==> src/rtl/dram_pkg.sv <==
// Shared definitions for the 68000 DRAM controller: FSM state encoding and
// parameter defaults used by the controller and its refresh timer.
package dram_pkg;

    typedef enum logic [2:0] {
        IDLE,
        RAS,
        CAS,
        HOLD,
        PRE,
        RCAS,
        RRAS
    } state_t;

    localparam int DEF_COLW   = 10;
    localparam int DEF_ROWW   = 10;
    localparam int DEF_NBANK  = 2;
    localparam int DEF_AW     = 21;
    localparam int DEF_RAW    = 12;
    localparam int DEF_TRAS   = 2;
    localparam int DEF_TRP    = 1;
    localparam int DEF_REFDIV = 250;
    localparam int DEF_URGTHR = 2;
    localparam int DEF_CBR    = 0;

endpackage

==> src/rtl/dram_refresh_timer.sv <==
// Refresh tick divider plus the saturating pending-refresh counter and its
// urgency threshold compare.
module dram_refresh_timer
    import dram_pkg::*;
#(
    parameter int REFDIV = DEF_REFDIV,
    parameter int URGTHR = DEF_URGTHR
) (
    input  logic       CLK,
    input  logic       nRESET,
    input  logic       refAck,
    output logic [1:0] RefPend,
    output logic       urgent
);

    localparam int TW = (REFDIV > 1) ? $clog2(REFDIV) : 1;

    logic [TW-1:0] timer;
    logic          tick;

    assign tick   = (timer == TW'(REFDIV - 1));
    assign urgent = (RefPend >= 2'(URGTHR));

    always_ff @(posedge CLK) begin
        if (!nRESET) begin
            timer   <= '0;
            RefPend <= 2'd0;
        end else begin
            timer <= tick ? '0 : timer + TW'(1);
            // A tick and an acknowledge in the same clock cancel out.
            case ({tick, refAck})
                2'b10: if (RefPend != 2'd3) RefPend <= RefPend + 2'd1;
                2'b01: RefPend <= RefPend - 2'd1;
                default: ;
            endcase
        end
    end

endmodule

==> src/rtl/dram_ctrl.sv <==
// 68000-bus DRAM controller: one RAS/CAS access per bus cycle, RAS-only or
// CAS-before-RAS refresh, registered strobes that change together with the state.
module dram_ctrl
    import dram_pkg::*;
#(
    parameter int COLW   = DEF_COLW,
    parameter int ROWW   = DEF_ROWW,
    parameter int NBANK  = DEF_NBANK,
    parameter int AW     = DEF_AW,
    parameter int RAW    = DEF_RAW,
    parameter int TRAS   = DEF_TRAS,
    parameter int TRP    = DEF_TRP,
    parameter int REFDIV = DEF_REFDIV,
    parameter int URGTHR = DEF_URGTHR,
    parameter int CBR    = DEF_CBR
) (
    input  logic             CLK,
    input  logic             nRESET,
    input  logic [AW:1]      A,
    input  logic             nWE,
    input  logic             nAS,
    input  logic             nLDS,
    input  logic             nUDS,
    input  logic             BACT,
    input  logic             RAMCS,
    output logic             RAM_Ready,
    output logic [RAW-1:0]   RA,
    output logic [NBANK-1:0] nRAS,
    output logic             nCAS,
    output logic             nLWE,
    output logic             nUWE,
    output logic             nOE,
    output logic [1:0]       RefPend
);

    localparam int BW = (NBANK > 1) ? $clog2(NBANK) : 1;

    state_t          state;
    logic [2:0]      dly;
    logic [ROWW-1:0] refRow;
    logic            accDone;
    logic            urgent;
    logic            goRef;
    logic            goAcc;
    logic            refAck;
    logic            casPhase;
    logic [COLW-1:0] col;
    logic [ROWW-1:0] row;
    logic [BW-1:0]   bank;
    logic [NBANK-1:0] bankSel;
    logic [RAW-1:0]  rowPad;
    logic [RAW-1:0]  colPad;
    logic [RAW-1:0]  refPad;

    assign col = A[COLW:1];
    assign row = A[COLW+ROWW:COLW+1];

    generate
        if (NBANK > 1) begin : gBank
            assign bank = A[AW:COLW+ROWW+1];
        end else begin : gNoBank
            assign bank = '0;
        end
    endgenerate

    always_comb begin
        bankSel = '0;
        for (int i = 0; i < NBANK; i++) bankSel[i] = (bank == BW'(i));
        rowPad = '0;
        rowPad[ROWW-1:0] = row;
        colPad = '0;
        colPad[COLW-1:0] = col;
        refPad = '0;
        refPad[ROWW-1:0] = refRow;
    end

    // IDLE arbitration: urgent refresh beats a RAM request, which beats a lazy refresh.
    assign goRef  = urgent || (RefPend != 2'd0 && !(BACT && RAMCS));
    assign goAcc  = BACT && RAMCS && !accDone;
    assign refAck = (state == IDLE && goRef && CBR == 0) || (state == RCAS);

    // RAM_Ready is the only handshake: while RAMCS is high the CPU cycle stalls
    // until the access reaches HOLD; non-RAM cycles are never held off.
    assign casPhase  = (state == CAS) || (state == HOLD);
    assign RAM_Ready = !RAMCS || (state == HOLD);
    assign nOE       = !(nWE && !nAS && casPhase);
    assign nLWE      = !(!nWE && !nLDS && casPhase);
    assign nUWE      = !(!nWE && !nUDS && casPhase);

    dram_refresh_timer #(
        .REFDIV(REFDIV),
        .URGTHR(URGTHR)
    ) uRefresh (
        .CLK    (CLK),
        .nRESET (nRESET),
        .refAck (refAck),
        .RefPend(RefPend),
        .urgent (urgent)
    );

    always_ff @(posedge CLK) begin
        if (!nRESET) begin
            state   <= IDLE;
            nRAS    <= '1;
            nCAS    <= 1'b1;
            RA      <= '0;
            dly     <= 3'd0;
            refRow  <= '0;
            accDone <= 1'b0;
        end else begin
            // Blocks a second access while the same bus cycle is still active.
            if (state == HOLD && !BACT) accDone <= 1'b1;
            else if (!BACT)             accDone <= 1'b0;

            case (state)
                IDLE: begin
                    if (goRef) begin
                        if (CBR != 0) begin
                            state <= RCAS;
                            nCAS  <= 1'b0;
                        end else begin
                            state <= RRAS;
                            nRAS  <= '0;
                            RA    <= refPad;
                            dly   <= 3'(TRAS - 1);
                        end
                    end else if (goAcc) begin
                        state <= RAS;
                        nRAS  <= ~bankSel;
                        RA    <= rowPad;
                    end
                end
                RAS: begin
                    state <= CAS;
                    nCAS  <= 1'b0;
                    RA    <= colPad;
                end
                CAS: state <= HOLD;
                HOLD: begin
                    if (!BACT) begin
                        state <= PRE;
                        nRAS  <= '1;
                        nCAS  <= 1'b1;
                        dly   <= 3'(TRP - 1);
                    end
                end
                RCAS: begin
                    state <= RRAS;
                    nRAS  <= '0;
                    dly   <= 3'(TRAS - 1);
                end
                RRAS: begin
                    if (dly == 3'd0) begin
                        state  <= PRE;
                        nRAS   <= '1;
                        nCAS   <= 1'b1;
                        refRow <= refRow + ROWW'(1);
                        dly    <= 3'(TRP - 1);
                    end else begin
                        dly <= dly - 3'd1;
                    end
                end
                PRE: begin
                    if (dly == 3'd0) state <= IDLE;
                    else             dly   <= dly - 3'd1;
                end
                default: state <= IDLE;
            endcase
        end
    end

endmodule

==> config.mk <==
export PLATFORM = asap7
export DESIGN_NAME = dram_ctrl
export DESIGN_NICKNAME = d
export VERILOG_FILES = /design/src/rtl/dram_pkg.sv /design/src/rtl/dram_refresh_timer.sv /design/src/rtl/dram_ctrl.sv
export SDC_FILE = /design/constraint.sdc
export NUM_CORES = 1
export LEC_CHECK = 0
export BUFFER_PORTS_ARGS = -buffer_cell BUFx2_ASAP7_75t_R
export CELL_PAD_IN_SITES_DETAIL_PLACEMENT = 1
export CELL_PAD_IN_SITES_GLOBAL_PLACEMENT = 1
export CORE_UTILIZATION = 35
export CORNER = BC
export CTS_CLUSTER_SIZE = 24
export DETAILED_ROUTE_END_ITERATION = 16
export GPL_TIMING_DRIVEN = 0
export HOLD_SLACK_MARGIN = 15.0
export MAX_ROUTING_LAYER = M5
export PLACE_DENSITY_LB_ADDON = 0.1
export SYNTH_ARGS = -nofsm -noshare
export SYNTH_HDL_FRONTEND = slang
export SYNTH_SLANG_ARGS = --single-unit
==> constraint.sdc <==
# times in ps, capacitances in fF
create_clock -name CLK -period 240 [get_ports CLK]
set_clock_uncertainty 20 [all_clocks]
set_input_delay 12 -clock CLK [delete_from_list [all_inputs] [get_ports CLK]]
set_output_delay 12 -clock CLK [all_outputs]
set_load 3 [all_outputs]
==> asap7_excerpts/config.mk <==
# From asap7/config.mk (excerpt)
# The design's config.mk overrides what is set with ?=.
export DONT_USE_CELLS          = *x1p*_ASAP7* *xp*_ASAP7*
export DONT_USE_CELLS          += SDF* ICG*
export PLACE_DENSITY ?= 0.60
export MIN_ROUTING_LAYER       ?= M2
export MIN_CLK_ROUTING_LAYER   ?= M4
export MAX_ROUTING_LAYER       ?= M7
==> asap7_excerpts/tech.lef <==
# From asap7/lef/asap7_tech_1x_201209.lef (excerpt)
LAYER M2
  TYPE ROUTING ;
  DIRECTION HORIZONTAL ;
  WIDTH 0.018 ;
  PITCH 0.045 0.036 ;
END M2
LAYER M3
  TYPE ROUTING ;
  DIRECTION VERTICAL ;
  PITCH 0.036 ;
  WIDTH 0.018 ;
END M3
LAYER M4
  TYPE ROUTING ;
  DIRECTION HORIZONTAL ;
  PITCH 0.048 ;
  WIDTH 0.024 ;
END M4
LAYER M5
  TYPE ROUTING ;
  DIRECTION VERTICAL ;
  PITCH 0.048 ;
  WIDTH 0.024 ;
END M5
LAYER M6
  TYPE ROUTING ;
  DIRECTION HORIZONTAL ;
  PITCH 0.064 ;
  WIDTH 0.032 ;
END M6
LAYER M7
  TYPE ROUTING ;
  DIRECTION VERTICAL ;
  PITCH 0.064 ;
  WIDTH 0.032 ;
  TYPE ROUTING ;
  DIRECTION VERTICAL ;
END M7
# From asap7/lef/asap7sc7p5t_28_R_1x_220121a.lef (excerpt)
SITE asap7sc7p5t
  CLASS CORE ;
  SIZE 0.054 BY 0.270 ;
END asap7sc7p5t
==> asap7_excerpts/setRC.tcl <==
# From asap7/setRC.tcl (excerpt)
# Resistance in kohm and capacitance in fF, per um of wire. Final timing uses extracted values instead.
set_layer_rc -layer M2 -resistance 4.62311E-02 -capacitance 1.84542E-01
set_layer_rc -layer M3 -resistance 3.63251E-02 -capacitance 1.53955E-01
set_layer_rc -layer M4 -resistance 2.03083E-02 -capacitance 1.89434E-01
set_layer_rc -layer M5 -resistance 1.93005E-02 -capacitance 1.71593E-01
set_layer_rc -layer M6 -resistance 1.18619E-02 -capacitance 1.76146E-01
set_layer_rc -layer M7 -resistance 1.25311E-02 -capacitance 1.47030E-01
set_wire_rc -signal -resistance 3.23151E-02 -capacitance 1.73323E-01
set_wire_rc -clock -resistance 5.13971E-02 -capacitance 1.44549E-01
==> asap7_excerpts/cells.lib <==
/* Parts of the Liberty data used for synthesis and timing (excerpt, values as in the source).
   Cells: for some kinds of gate, the type with the most instances after synthesis of the first run.
   Some cells of the worst setup path after synthesis of the first run are included. Delay tables
   are given for some arcs of that path, cut to the rows and columns near its slews and loads. The
   other tables are samples, cut to their first index points. Units and nominal conditions, the same
   in each file, are given once. Everything else is left out. */
/* asap7/lib/NLDM/asap7sc7p5t_AO_RVT_FF_nldm_211120.lib.gz */
library (asap7sc7p5t_AO_RVT_FF_nldm_211120) {
  delay_model : table_lookup;
  capacitive_load_unit (1,ff);
  leakage_power_unit : "1pW";
  time_unit : "1ps";
  voltage_unit : "1V";
  nom_temperature : 0;
  nom_voltage : 0.77;
  operating_conditions (PVT_0P77V_0C) {
    process : 1;
    temperature : 0;
    voltage : 0.77;
  }
  cell (AO21x1_ASAP7_75t_R) {
    area : 0.08748;
    leakage_power () {
      value : 82.0151;
    }
    pin (Y) {
      direction : output;
      function : "(A1 * A2) + (B)";
    }
    pin (A1) {
      direction : input;
      capacitance : 0.620008;
    }
    pin (A2) {
      direction : input;
      capacitance : 0.634173;
    }
    pin (B) {
      direction : input;
      capacitance : 0.634463;
    }
  }
}
/* asap7/lib/NLDM/asap7sc7p5t_INVBUF_RVT_FF_nldm_220122.lib.gz */
library (asap7sc7p5t_INVBUF_RVT_FF_nldm_211120) {
  cell (INVx1_ASAP7_75t_R) {
    area : 0.04374;
    leakage_power () {
      value : 32.6162;
    }
    pin (Y) {
      direction : output;
      function : "!A";
    }
    pin (A) {
      direction : input;
      capacitance : 0.683716;
    }
  }
}
/* asap7/lib/NLDM/asap7sc7p5t_SIMPLE_RVT_FF_nldm_211120.lib.gz */
library (asap7sc7p5t_SIMPLE_RVT_FF_nldm_250407) {
  lu_table_template (delay_template_7x7) {
    variable_1 : input_net_transition;
    variable_2 : total_output_net_capacitance;
  }
  cell (AND2x4_ASAP7_75t_R) {
    area : 0.1458;
    pin (Y) {
      direction : output;
      function : "(A * B)";
      timing () {
        related_pin : "B";
        timing_sense : positive_unate;
        timing_type : combinational;
        cell_rise (delay_template_7x7) {
          index_1 ("5, 10");
          index_2 ("2.88, 5.76");
          values ( \
            "14.0492, 16.5452", \
            "15.5063, 17.9984" \
          );
        }
      }
    }
    pin (A) {
      direction : input;
      capacitance : 1.12829;
    }
    pin (B) {
      direction : input;
      capacitance : 1.0873;
    }
  }
  cell (NAND3x2_ASAP7_75t_R) {
    area : 0.2916;
    pin (Y) {
      direction : output;
      function : "(!A) + (!B) + (!C)";
      timing () {
        related_pin : "C";
        timing_sense : negative_unate;
        timing_type : combinational;
        cell_fall (delay_template_7x7) {
          index_1 ("40, 80, 160");
          index_2 ("1.44, 2.88, 5.76");
          values ( \
            "9.88883, 11.8523, 15.3476", \
            "10.5601, 13.1188, 17.4035", \
            "9.28123, 12.9049, 18.8025" \
          );
        }
      }
    }
    pin (A) {
      direction : input;
      capacitance : 2.8911;
    }
    pin (B) {
      direction : input;
      capacitance : 2.82094;
    }
    pin (C) {
      direction : input;
      capacitance : 2.6173;
    }
  }
  cell (OR5x1_ASAP7_75t_R) {
    area : 0.11664;
    pin (Y) {
      direction : output;
      function : "(A) + (B) + (C) + (D) + (E)";
      timing () {
        related_pin : "E";
        timing_sense : positive_unate;
        timing_type : combinational;
        cell_fall (delay_template_7x7) {
          index_1 ("20, 40, 80");
          index_2 ("1.44, 2.88, 5.76");
          values ( \
            "36.968, 42.1233, 50.6051", \
            "39.3605, 44.5211, 53.0345", \
            "42.4702, 47.7857, 56.4203" \
          );
        }
      }
    }
    pin (A) {
      direction : input;
      capacitance : 0.56734;
    }
    pin (B) {
      direction : input;
      capacitance : 0.522478;
    }
    pin (C) {
      direction : input;
      capacitance : 0.520474;
    }
    pin (D) {
      direction : input;
      capacitance : 0.52088;
    }
    pin (E) {
      direction : input;
      capacitance : 0.561649;
    }
  }
  cell (OR5x2_ASAP7_75t_R) {
    area : 0.13122;
    pin (Y) {
      direction : output;
      function : "(A) + (B) + (C) + (D) + (E)";
      timing () {
        related_pin : "E";
        timing_sense : positive_unate;
        timing_type : combinational;
        cell_fall (delay_template_7x7) {
          index_1 ("10, 20");
          index_2 ("2.88, 5.76");
          values ( \
            "43.2119, 48.9314", \
            "44.6497, 50.3752" \
          );
        }
      }
    }
    pin (A) {
      direction : input;
      capacitance : 0.567263;
    }
    pin (B) {
      direction : input;
      capacitance : 0.522543;
    }
    pin (C) {
      direction : input;
      capacitance : 0.520554;
    }
    pin (D) {
      direction : input;
      capacitance : 0.52043;
    }
    pin (E) {
      direction : input;
      capacitance : 0.562403;
    }
  }
  cell (XOR2x2_ASAP7_75t_R) {
    area : 0.16038;
    pin (Y) {
      direction : output;
      function : "(A * !B) + (!A * B)";
      timing () {
        related_pin : "B";
        timing_sense : non_unate;
        timing_type : combinational;
        cell_rise (delay_template_7x7) {
          index_1 ("10, 20, 40, 80");
          index_2 ("1.44, 2.88");
          values ( \
            "25.3921, 28.0178", \
            "28.3523, 30.9757", \
            "32.7811, 35.3928", \
            "39.2371, 41.8523" \
          );
        }
      }
    }
    pin (A) {
      direction : input;
      capacitance : 0.995826;
    }
    pin (B) {
      direction : input;
      capacitance : 1.08174;
    }
  }
}
/* asap7/lib/NLDM/asap7sc7p5t_SEQ_RVT_FF_nldm_220123.lib */
library (asap7sc7p5t_SEQ_RVT_FF_nldm_220123) {
  lu_table_template (delay_template_7x7) {
    variable_1 : input_net_transition;
    variable_2 : total_output_net_capacitance;
  }
  power_lut_template (passive_power_template_7x1) {
    variable_1 : input_transition_time;
  }
  cell (DFFHQNx1_ASAP7_75t_R) {
    area : 0.2916;
    leakage_power () {
      value : 150.698;
    }
    pin (QN) {
      direction : output;
      function : "IQN";
      timing () {
        related_pin : "CLK";
        timing_sense : non_unate;
        timing_type : rising_edge;
        cell_rise (delay_template_7x7) {
          index_1 ("5, 10");
          index_2 ("2.88, 5.76");
          values ( \
            "42.5329, 51.6495", \
            "44.0722, 53.2093" \
          );
        }
      }
    }
    pin (CLK) {
      direction : input;
      capacitance : 0.52201;
      internal_power () {
        when : "(!D * !QN)";
        fall_power (passive_power_template_7x1) {
          index_1 ("5, 10, 20");
          values ( \
            "0.729938, 0.724046, 0.718802" \
          );
        }
      }
    }
    pin (D) {
      direction : input;
      capacitance : 0.62135;
    }
    ff (IQN,IQNN) {
      clocked_on : "CLK";
      next_state : "!D";
    }
  }
}
# Cells and area after synthesis of the first run, for the excerpt's cell types
# synth_cells_by_type
cell_type	n	total_area_um2
INVx1	45	1.968
DFFHQNx1	40	11.664
AO21x1	19	1.662
XOR2x2	6	0.962
OR5x1	3	0.350
AND2x4	2	0.292
NAND3x2	1	0.292
OR5x2	1	0.131
types not in the excerpt (30)	164	16.884
all cells	281	34.205

# Cell delays on the worst setup path before layout of the first run
# No wires, ideal clock.
# synth_path_start
path_type	flip-flop to flip-flop
launch_clk_at_ps	0.0
# synth_arcs
cell_type	arc	edge_in_out	input_transition_ps	fanout	load_cap_fF	cell_delay_ps	out_arrival_ps
DFFHQNx1	CLK to QN	rise to rise	0.0	6	5.69	49.9	49.9
NAND3x2	C to Y	rise to fall	41.6	5	3.04	12.1	62.0
OR5x2	E to Y	fall to fall	18.2	7	4.64	47.9	109.9
OR5x1	E to Y	fall to fall	22.7	4	3.40	44.0	153.8
XOR2x2	B to Y	fall to rise	25.4	1	1.09	28.9	182.7
AND2x4	B to Y	rise to rise	8.2	1	0.62	13.0	195.8
# synth_capture
arrival_ps	195.8
required_ps	205.1
slack_ps	9.3

==> results of run 1 <==
-- per-layer routing --
metal  GRT usage (%)  vias up  part of all wire (%)
M7                 -        -                     0
M6                 -        0                     0
M5              1.74        0                   2.5
M4              1.88       24                   6.3
M3              16.4      102                    48
M2              18.5     1590                    43
M1                 -     1235                     -
-- final cells by class --
type                    count  share of cell area [%]
multi-input cells         176                    40.7
clock inverters             2                   0.406
inverters                  46                    4.41
well taps                  72                    4.50
flip-flops and latches     40                    25.1
repair buffers            127                    19.9
clock buffers               6                    1.72
tie cells                   2                   0.188
plain buffers              18                    3.13
-- power groups by stage --
stage                     Sequential [mW]  Combinational [mW]  Clock (mW)
final                               0.397               0.795       0.191
after global routing                0.400               0.836       0.201
after CTS                           0.395               0.793       0.195
after detailed placement            0.406               0.720           0
after global placement              0.406               0.718           0
after floorplan                     0.403               0.592           0
-- cells in the final DEF, fill, tap and decap left out, types with 2 or more instances in the layout --
cell and instances:
BUFx3 6, XOR2x2 6, INVx1 45, NAND2x1 14
OR3x1 8, TIELOx1 2, AOI211x1 4, NOR2x1 8
BUFx2 143, OR4x1 12, OR2x2 15, AO21x1 19
AND2x2 11, OAI21x1 6, NAND3x1 2, AND4x1 2
AO32x1 10, OA21x2 9, OR5x1 3, OA211x2 12
AND3x1 17, AND3x2 2, OA31x2 2, NOR3x1 2
DFFHQNx2 3, DFFHQNx1 37, AND2x4 2
-- worst min-delay path, stage by stage --
cell and delay (ps):
BUFx2 11, BUFx2 12, BUFx2 12, OR2x2 15
BUFx2 12, AO32x1 17
-- metrics by stage --
step / power [mW] / hold slack [ps] / worst slack (ps) / cell area (um^2) / TNS, ps
floorplan: 0.995 / 5.39 / 9.32 / 34.2 / 0
global placement: 1.12 / 23.1 / -0.483 / 39.7 / -0.483
detailed placement: 1.13 / 23.5 / -1.74 / 39.7 / -1.74
CTS: 1.38 / 15.2 / 0.971 / 46.5 / 0
global route: 1.44 / 15.3 / 2.89 / 46.7 / 0
finish: 1.38 / 17.0 / 8.18 / 46.7 / 0
-- synth_stat cells, types with 3 or more instances --
master	number	area [um^2]
XOR2x2	6	0.962
OR4x1	12	1.22
BUFx3	5	0.437
OA211x2	12	1.40
AOI211x1	4	0.700
OR2x2	15	1.31
OR3x1	8	0.700
NOR2x1	8	0.700
OA21x2	9	0.919
AO32x1	10	1.17
OAI21x1	6	0.700
BUFx2	12	0.875
AO21x1	19	1.66
DFFHQNx1	40	11.7
NAND2x1	14	1.22
AND3x1	17	1.49
AND2x2	11	0.962
INVx1	45	1.97
OR5x1	3	0.350
-- how the worst min path moves through the flow --
stage,endpoint,cells after the start
after floorplan,state[1],2
after global placement,RA[7],2
after detailed placement,RA[8],2
after CTS,RA[9],6
after global routing,RA[6],6
final,RA[9],6
-- timing repair --
| item | in CTS | in global routing |
|---|---|---|
| setup buffers | 0 | 1 |
| hold buffers | 80 | 0 |
| endpoints found under the setup margin | 0 | 2 |
| endpoints found under the hold margin | 39 | 0 |
| resized for setup | 0 | 3 |
-- registers in the layout, indices dropped and copies added, names as in the netlist --
| register | flops |
|---|---|
| RA | 10 |
| accDone | 1 |
| dly | 3 |
| nCAS | 1 |
| nRAS | 2 |
| refRow | 10 |
| state | 3 |
| uRefresh.RefPend | 2 |
| uRefresh.timer | 8 |
-- logic make-up (layout without fill, tap and decap cells) --
group / count (synthesis) / in the layout / share of synthesized area (%)
simple gates: 102 / 102 / 29.1
compound gates: 68 / 68 / 23.6
buf+inv: 64 / 199 / 10.3
flops: 40 / 40 / 34.1
xor+xnor: 6 / 6 / 2.81
other cells: 1 / 2 / 0.128
==> results_dict.tcl, run 1 <==
set metrics [dict create \
    drt_wl_total_um 882 \
    die_h_um 11.9 \
    nNetsFinal 445 \
    syn_area_per_cell_um2 0.122 \
    yosysWarnings 1 \
    clk_path_buf_depth 2 \
    dp.cells 400 \
    tightest_slew_ps 45.7 \
    p_comb_share_pct 57.5 \
    wirelength_m2_um 383 \
    period_needed_ps 232 \
    p_leak_nw 29.9 \
    cts_sinks 40 \
    path_clk_slew_ps 32 \
    fillers 726 \
    crit_arrival_ps 249 \
    report.final.slew_viol_count 0 \
    cp-startpoint "dly[0]" \
    regArea_um2 11.7 \
    root_buffer "BUFx2" \
    finalNonFillerCells 489 \
    async_flop_share_pct 0 \
    rows 36 \
    p_sw_uw 535 \
    dp_hpwl_um 567 \
    vias 2951 \
    port_buffers 46 \
    endpoint_kind "register" \
    clk_latency_ps 42 \
    ir_worst_vdd_mv 7.93 \
    grt_usage_pct 10.4 \
    sw_frac_of_total_pct 38.7 \
    hold_viol 0 \
    initial_core_util_pct 35.8 \
    numCtsBuffers 5 \
    synth-main-ff-cell "DFFHQNx1" \
    min_path_type "in -> reg" \
    path_max_fanout 6 \
    antenna_left 0 \
    grt_overflow 0 \
    worstPathRequired_ps 257 \
    r2r-end "refRow[8]" \
    htreeDepth 2 \
    m4WireLength_um 56 \
    status "finished, final reports clean" \
    cp_top_family "simple AND/OR/NAND/NOR gates" \
    dr_wl_m3_um 419 \
    maxSlewHeadroom_pct 85.7 \
    hold_start "A[10]" \
    slowest_stage "DFFHQNx2" \
    drt-vias-per-instance 6.03 \
    r2r_start "dly[0]" \
    synth_cell_types 38 \
    multi_input_area_um2 19.0 \
    seqPwrFrac_pct 28.7 \
    grt_max_degree 15 \
    period_share_pct 96.6 \
    finalSetupViolCount 0 \
    routedWlPerCell_um 1.80 \
    final_util_pct 48.8 \
    crit_path_end "refRow[8]" \
    rsz0062_at_grt "no" \
    io_pins 50 \
    p_clk_share_pct 13.8 \
    grt_first_pass_wirelength_um 1440 \
    drcViolationCount 0 \
    cts_tree "done" \
    die-area_um2 141 \
    cp_cell_sequence "NAND3x2 > OR5x2 > OR5x1 > XOR2x2 > AND2x4" \
    cp_num_buf_inv 0 \
    coreArea_um2 95.5 \
    n_antenna_cell 0 \
    r2r_setup_slack_ps 8 \
    yosysSeqAreaShare_pct 34.1 \
    dr.first_iter.drc_count 52 \
    die_w_um 11.9 \
    area_growth_pct 36.4 \
    grt_pass1_vias 2937 \
    drive_gt1_share_pct 53.2 \
    synth_area_um2 34.2 \
    first_pass_iters 2 \
    synth-seq-cells 40 \
    gp_congestion 0.566 \
    power.density_nw_per_um2 29600 \
    synthesis.instances 281 \
    p_int_uw 848 \
    cap_violations 0 \
    critical_path_class "reg -> reg" \
    slowest_delay_ps 56 \
    r2r_cells 5 \
    crit_cells 5 \
    cp-start-kind "register" \
    clock.fmax_mhz 4310 \
]
Power figures use the tool's default switching activity.
==> run 2: changes to the inputs <==
SYNTH_HIERARCHICAL = 1   (was not set)
SYNTH_MINIMUM_KEEP_SIZE = 0   (was not set)
==> run 2 against run 1 <==
Hold slack gained 1.9 ps. Highest routed layer unchanged. Combinational power shrank 13%. Design area shrank 0.22%. Global-route usage shrank 1.0 points. Synthesized area grew 0.21%. Largest power group unchanged. Wire length shrank 10%. Critical path depth grew 1.
==> results_dict.tcl, run 2 <==
set metrics [dict create \
    clk_latency_ps 41 \
    maxSlewHeadroom_pct 81.0 \
    finalSetupViolCount 0 \
    yosysMostFrequentCell "DFFHQNx1" \
    dp_hpwl_um 557 \
    worst_path_most_repeated_cell "OR5x1" \
    cts_sinks 40 \
    ir_worst_vdd_mv 5.76 \
    slowest_stage "OR5x1" \
    coreArea_um2 95.5 \
    gp_congestion 0.539 \
    finalNonFillerCells 479 \
    final_common_cell "BUFx2" \
    hold_depth 6 \
    syn_area_per_cell_um2 0.124 \
    yosysSeqAreaShare_pct 34.0 \
    grt_overflow 0 \
    grt_pass1_vias 2899 \
    yosysWarnings 33 \
    path_max_fanout 9 \
    synth_cell_types 35 \
    period_needed_ps 232 \
    slowest_delay_ps 44 \
    netlist_top_cells_count "DFFHQNx1, INVx1, NAND2x1, AO21x1, OR3x1" \
    clock.fmax_mhz 4310 \
    grt_first_pass_wirelength_um 1310 \
    grt_usage_pct 9.36 \
    synth_top_area_share_pct 34.0 \
    root_buffer "BUFx2" \
    cp-start-kind "register" \
    vias 2831 \
    dp.cells 397 \
    drive_gt1_share_pct 50.4 \
    min_path_type "in -> reg" \
    setup_slack_ps 7.90 \
    hold_viol 0 \
    pre_cts_ws_ps -28.4 \
    drcViolationCount 0 \
    antenna_left 0 \
    synth-seq-cells 40 \
    power.density_nw_per_um2 26400 \
    top_regs "RA x10, refRow x10, uRefresh/timer x8" \
    n_antenna_cell 0 \
    r2r_cells 6 \
    grt_max_degree 20 \
    initial_core_util_pct 35.9 \
    die_h_um 11.9 \
    area_growth_pct 35.8 \
    synth_area_um2 34.3 \
    crit_arrival_ps 246 \
    period_share_pct 96.7 \
    io_pins 50 \
    endpoint_kind "register" \
    status "finished, final reports clean" \
    final_cell_mix "BUFx2, DFFHQNx1, INVx1, NAND2x1" \
    yosysTopAreaCell "DFFHQNx1" \
    rows 36 \
    critical_path_class "reg -> reg" \
    die_w_um 11.9 \
    die-area_um2 142 \
    report.final.slew_viol_count 0 \
    htreeDepth 2 \
    worstPathRequired_ps 254 \
    synth-main-ff-cell "DFFHQNx1" \
    drt-vias-per-instance 5.91 \
    rsz0062_at_grt "no" \
    drt_wl_total_um 790 \
    first_pass_iters 3 \
    synthTopCellsByArea "DFFHQNx1, NAND2x1, AO21x1" \
    cts_tree "done" \
    nNetsFinal 435 \
    async_flop_share_pct 0 \
    clk_path_buf_depth 2 \
    numCtsBuffers 5 \
    path_clk_slew_ps 28 \
    finalSetupTns_ps 0 \
    synthesis.instances 277 \
    p_leak_nw 30.8 \
    fillers 711 \
    dr.first_iter.drc_count 30 \
    tightest_slew_ps 60.9 \
    cap_violations 0 \
    cp_cell_sequence "BUFx4f > OR2x2 > OR5x1 > OR5x1 > XOR2x2 > AND2x4" \
    port_buffers 47 \
    routedWlPerCell_um 1.65 \
]
## run 2: cell count changes after synthesis, moves of 4 or more
cell     change
NOR2x1       +5
OAI21x1      +7
AOI21x1      +4
OR4x1        -6
INVx1       -22
OR3x1       +11
OA211x2     -11
NAND2x1      +8
## run 2: area by class of cell
type / count / area (um^2) / share of cell area (%)
Inverter: 23 / 1.02 / 2.19
Tap cell: 72 / 2.10 / 4.51
Sequential cell: 40 / 11.7 / 25.1
Buffer: 16 / 1.39 / 2.98
Timing Repair Buffer: 124 / 9.21 / 19.8
Clock buffer: 8 / 0.991 / 2.13
Multi-Input combinational cell: 194 / 20.0 / 43.1
Tie cell: 2 / 0.0875 / 0.188
## run 2: what timing repair did
item	4_1_cts	5_1_grt
hold buffers	65	0
cloned	0	0
setup endpoints to repair	5	10
setup buffers	7	5
pin swaps	1	2
hold endpoints to repair	35	0
gates resized for setup	2	3
## run 2: worst max-delay path: cells and delay by family, from the launching register on
family / cells / cell delay [ps]
buffers and inverters: 1 / 19
and+or+nand+nor: 4 / 118
DFF: 1 / 40
xor gates and xnor gates: 1 / 27
## run 2: worst paths after layout
path | startpoint | end | slack, ps
setup / recovery | state[2] | refRow[9] | 8
hold reg to reg | nRAS[0] | nRAS[0] | 26
setup reg to reg | state[2] | refRow[9] | 8
hold / removal | A[14] | RA[3] | 19
## run 2: where the power goes
| group | internal [mW] | switching [mW] | total [mW] | leakage (nW) |
|---|---|---|---|---|
| sequential | 0.329 | 0.0209 | 0.350 | 6.58 |
| clock | 0.0988 | 0.0880 | 0.187 | 0.805 |
| combinational | 0.325 | 0.366 | 0.691 | 23.4 |
## run 2: layer usage
metal  track usage, %  vias up  wire length (um)
M7                  -        -                 0
M1                  -     1211                 -
M3               14.4       88               367
M2               16.5     1487               342
M5               2.55        0                43
M4               1.65       45                37
M6                  -        0                 0
## run 2: cell families (layout without fill, tap and decap cells)
kind of cell / after synthesis / after routing / share of synthesized area (%)
simple gates: 116 / 116 / 31.5
compound gates: 69 / 69 / 22.8
buf+inv: 42 / 171 / 7.40
flops: 40 / 40 / 34.0
xor+xnor: 9 / 9 / 4.21
other cells: 1 / 2 / 0.128
## run 2: metrics by stage
step                      utilization [%]  power [mW]  area [um^2]  hold WS [ps]
final                                48.7        1.23         46.6          18.9
after global routing                 48.7        1.28         46.6          17.8
after CTS                            48.5        1.24         46.4          17.3
after detailed placement             41.9       0.987         40.0          13.0
after global placement               41.9       0.986         40.0          12.6
after floorplan                         -       0.885         34.5         -8.54
==> run 3: changes to the inputs <==
CELL_PAD_IN_SITES_DETAIL_PLACEMENT = 0   (was 1)
==> run 3 against run 2 <==
First-iteration DRC count up 140%. Hold slack worse by 0.36 ps. Clock power down 26%. Design area down 0.19%. Clock-buffer cell count down 1. Largest cell class unchanged.
==> results_dict.tcl, run 3 (synthesized netlist as in run 2, its figures left out) <==
set metrics [dict create \
    ir_worst_vdd_mv 5.95 \
    seqPwrFrac_pct 29.5 \
    clk_path_buf_depth 2 \
    nNetsFinal 437 \
    status "finished, final reports clean" \
    grt_overflow 0 \
    wirelength_m2_um 319 \
    first_pass_iters 3 \
    cp_num_buf_inv 3 \
    dr.first_iter.drc_count 72 \
    worstPathRequired_ps 255 \
    path_max_fanout 6 \
    maxSlewHeadroom_pct 80.5 \
    die-area_um2 142 \
    die_h_um 11.9 \
    finalPower_mw 1.19 \
    drt-vias-per-instance 5.97 \
    slowest_delay_ps 46 \
    die_w_um 11.9 \
    dr_wl_m3_um 336 \
    grt_pass1_vias 2776 \
    antenna_left 0 \
    drive_gt1_share_pct 50.6 \
    hold_viol 0 \
    m4WireLength_um 43 \
    finalSetupViolCount 0 \
    clock.fmax_mhz 4320 \
    gp_congestion 0.539 \
    critical_path_class "reg -> reg" \
    routedWlPerCell_um 1.54 \
    p_int_uw 710 \
    period_needed_ps 231 \
    dp_hpwl_um 541 \
    drt_wl_total_um 743 \
    period_share_pct 96.4 \
    p_leak_nw 30.7 \
    power.density_nw_per_um2 25500 \
    slowest_stage "DFFHQNx1" \
    top_regs "RA x10, refRow x10, uRefresh/timer x8" \
    sw_frac_of_total_pct 40.1 \
    htreeDepth 2 \
    final_cell_mix "BUFx2, DFFHQNx1, INVx1, NAND2x1" \
    path_clk_slew_ps 29 \
    grt_max_degree 20 \
    root_buffer "BUFx2" \
    final_common_cell "BUFx2" \
    p_clk_share_pct 11.7 \
    whs_ps 18.6 \
    cts_tree "done" \
    crit_arrival_ps 246 \
    coreArea_um2 95.5 \
    min_path_type "in -> reg" \
    report.final.slew_viol_count 0 \
    initial_core_util_pct 35.9 \
    fillers 562 \
    io_pins 50 \
    area_growth_pct 35.6 \
    drcViolationCount 0 \
    cp_top_family "compound AO/OA/AOI/OAI gates" \
    numCtsBuffers 5 \
    endpoint_kind "register" \
    port_buffers 47 \
    p_sw_uw 475 \
    cp_cell_sequence "INVx2 > BUFx6f > OR2x2 > AO21x2 > BUFx6f > AND3x1 > OA21x2 > OR2x2 > OAI21x1 > OA31x2" \
    rsz0062_at_grt "no" \
    final_util_pct 48.6 \
    grt_first_pass_wirelength_um 1220 \
    p_comb_share_pct 58.8 \
    clk_latency_ps 40 \
    n_antenna_cell 0 \
    tightest_slew_ps 62.5 \
    rows 36 \
    cap_violations 0 \
    vias 2873 \
    grt_usage_pct 8.73 \
    cts_sinks 40 \
    cp-start-kind "register" \
]
run 3: cell count changes in the layout (fill, tap and decap cells not counted):
cell	delta
BUFx4f	+1
BUFx24	-1
BUFx3	+1
INVx3	+1
BUFx2	-1
BUFx6f	+1
run 3: what timing repair did:
item,in CTS,in global routing
gates resized for setup,2,3
setup endpoints to repair,5,12
setup buffers,6,7
endpoints found under the hold margin,35,0
pin swaps,0,2
hold buffers,65,0
cloned,0,0
run 3: cell type report:
type,count,area (um^2),area share [%]
multi-input combinational,194,20.0,43.1
sequential,40,11.7,25.2
timing repair buffer,125,9.30,20.0
tap,72,2.10,4.52
buffer,17,1.53,3.29
inverter,23,1.02,2.20
clock buffer,7,0.598,1.29
tie,2,0.0875,0.188
clock inverter,1,0.0729,0.157
run 3: through the flow:
step,TNS (ps),setup slack (ps),instances,instance area (um^2)
floorplan,-28.0,-17.1,278,34.5
global placement,-80.2,-27.9,397,40.0
detailed placement,-73.2,-27.6,397,40.0
CTS,0,0.426,475,46.0
global route,0,0.128,481,46.5
finish,0,8.69,481,46.5
run 3: final timing paths:
| kind | from | to | slack (ps) | depth (start not counted) |
|---|---|---|---|---|
| setup / recovery | uRefresh/RefPend[1] | uRefresh/RefPend[1] | 9 | 10 |
| hold / removal | BACT | accDone | 19 | 7 |
| setup reg to reg | uRefresh/RefPend[1] | uRefresh/RefPend[1] | 9 | 10 |
| hold reg to reg | nRAS[0] | nRAS[0] | 26 | 3 |
run 3: layer usage:
| layer | up-vias | global-route usage (%) | part of all wire (%) |
|---|---|---|---|
| M1 | 1215 | - | - |
| M2 | 1501 | 15.5 | 43 |
| M3 | 116 | 12.9 | 45 |
| M4 | 41 | 2.02 | 5.8 |
| M5 | 0 | 2.40 | 5.7 |
| M6 | 0 | - | 0 |
| M7 | - | - | 0 |
run 3: power by group through the flow:
| stage | Clock, mW | Sequential (mW) | Combinational [mW] |
|---|---|---|---|
| after global placement | 0 | 0.362 | 0.624 |
| after CTS | 0.142 | 0.351 | 0.699 |
| after global routing | 0.150 | 0.352 | 0.733 |
| after floorplan | 0 | 0.360 | 0.526 |
| final | 0.138 | 0.350 | 0.697 |
| after detailed placement | 0 | 0.362 | 0.624 |
run 3: worst reg2reg max path, stage by stage (launching register included):
cell	delay, ps
DFFHQNx1	46
INVx2	9
BUFx6f	13
OR2x2	17
AO21x2	22
BUFx6f	15
AND3x1	11
OA21x2	22
OR2x2	21
OAI21x1	10
OA31x2	19
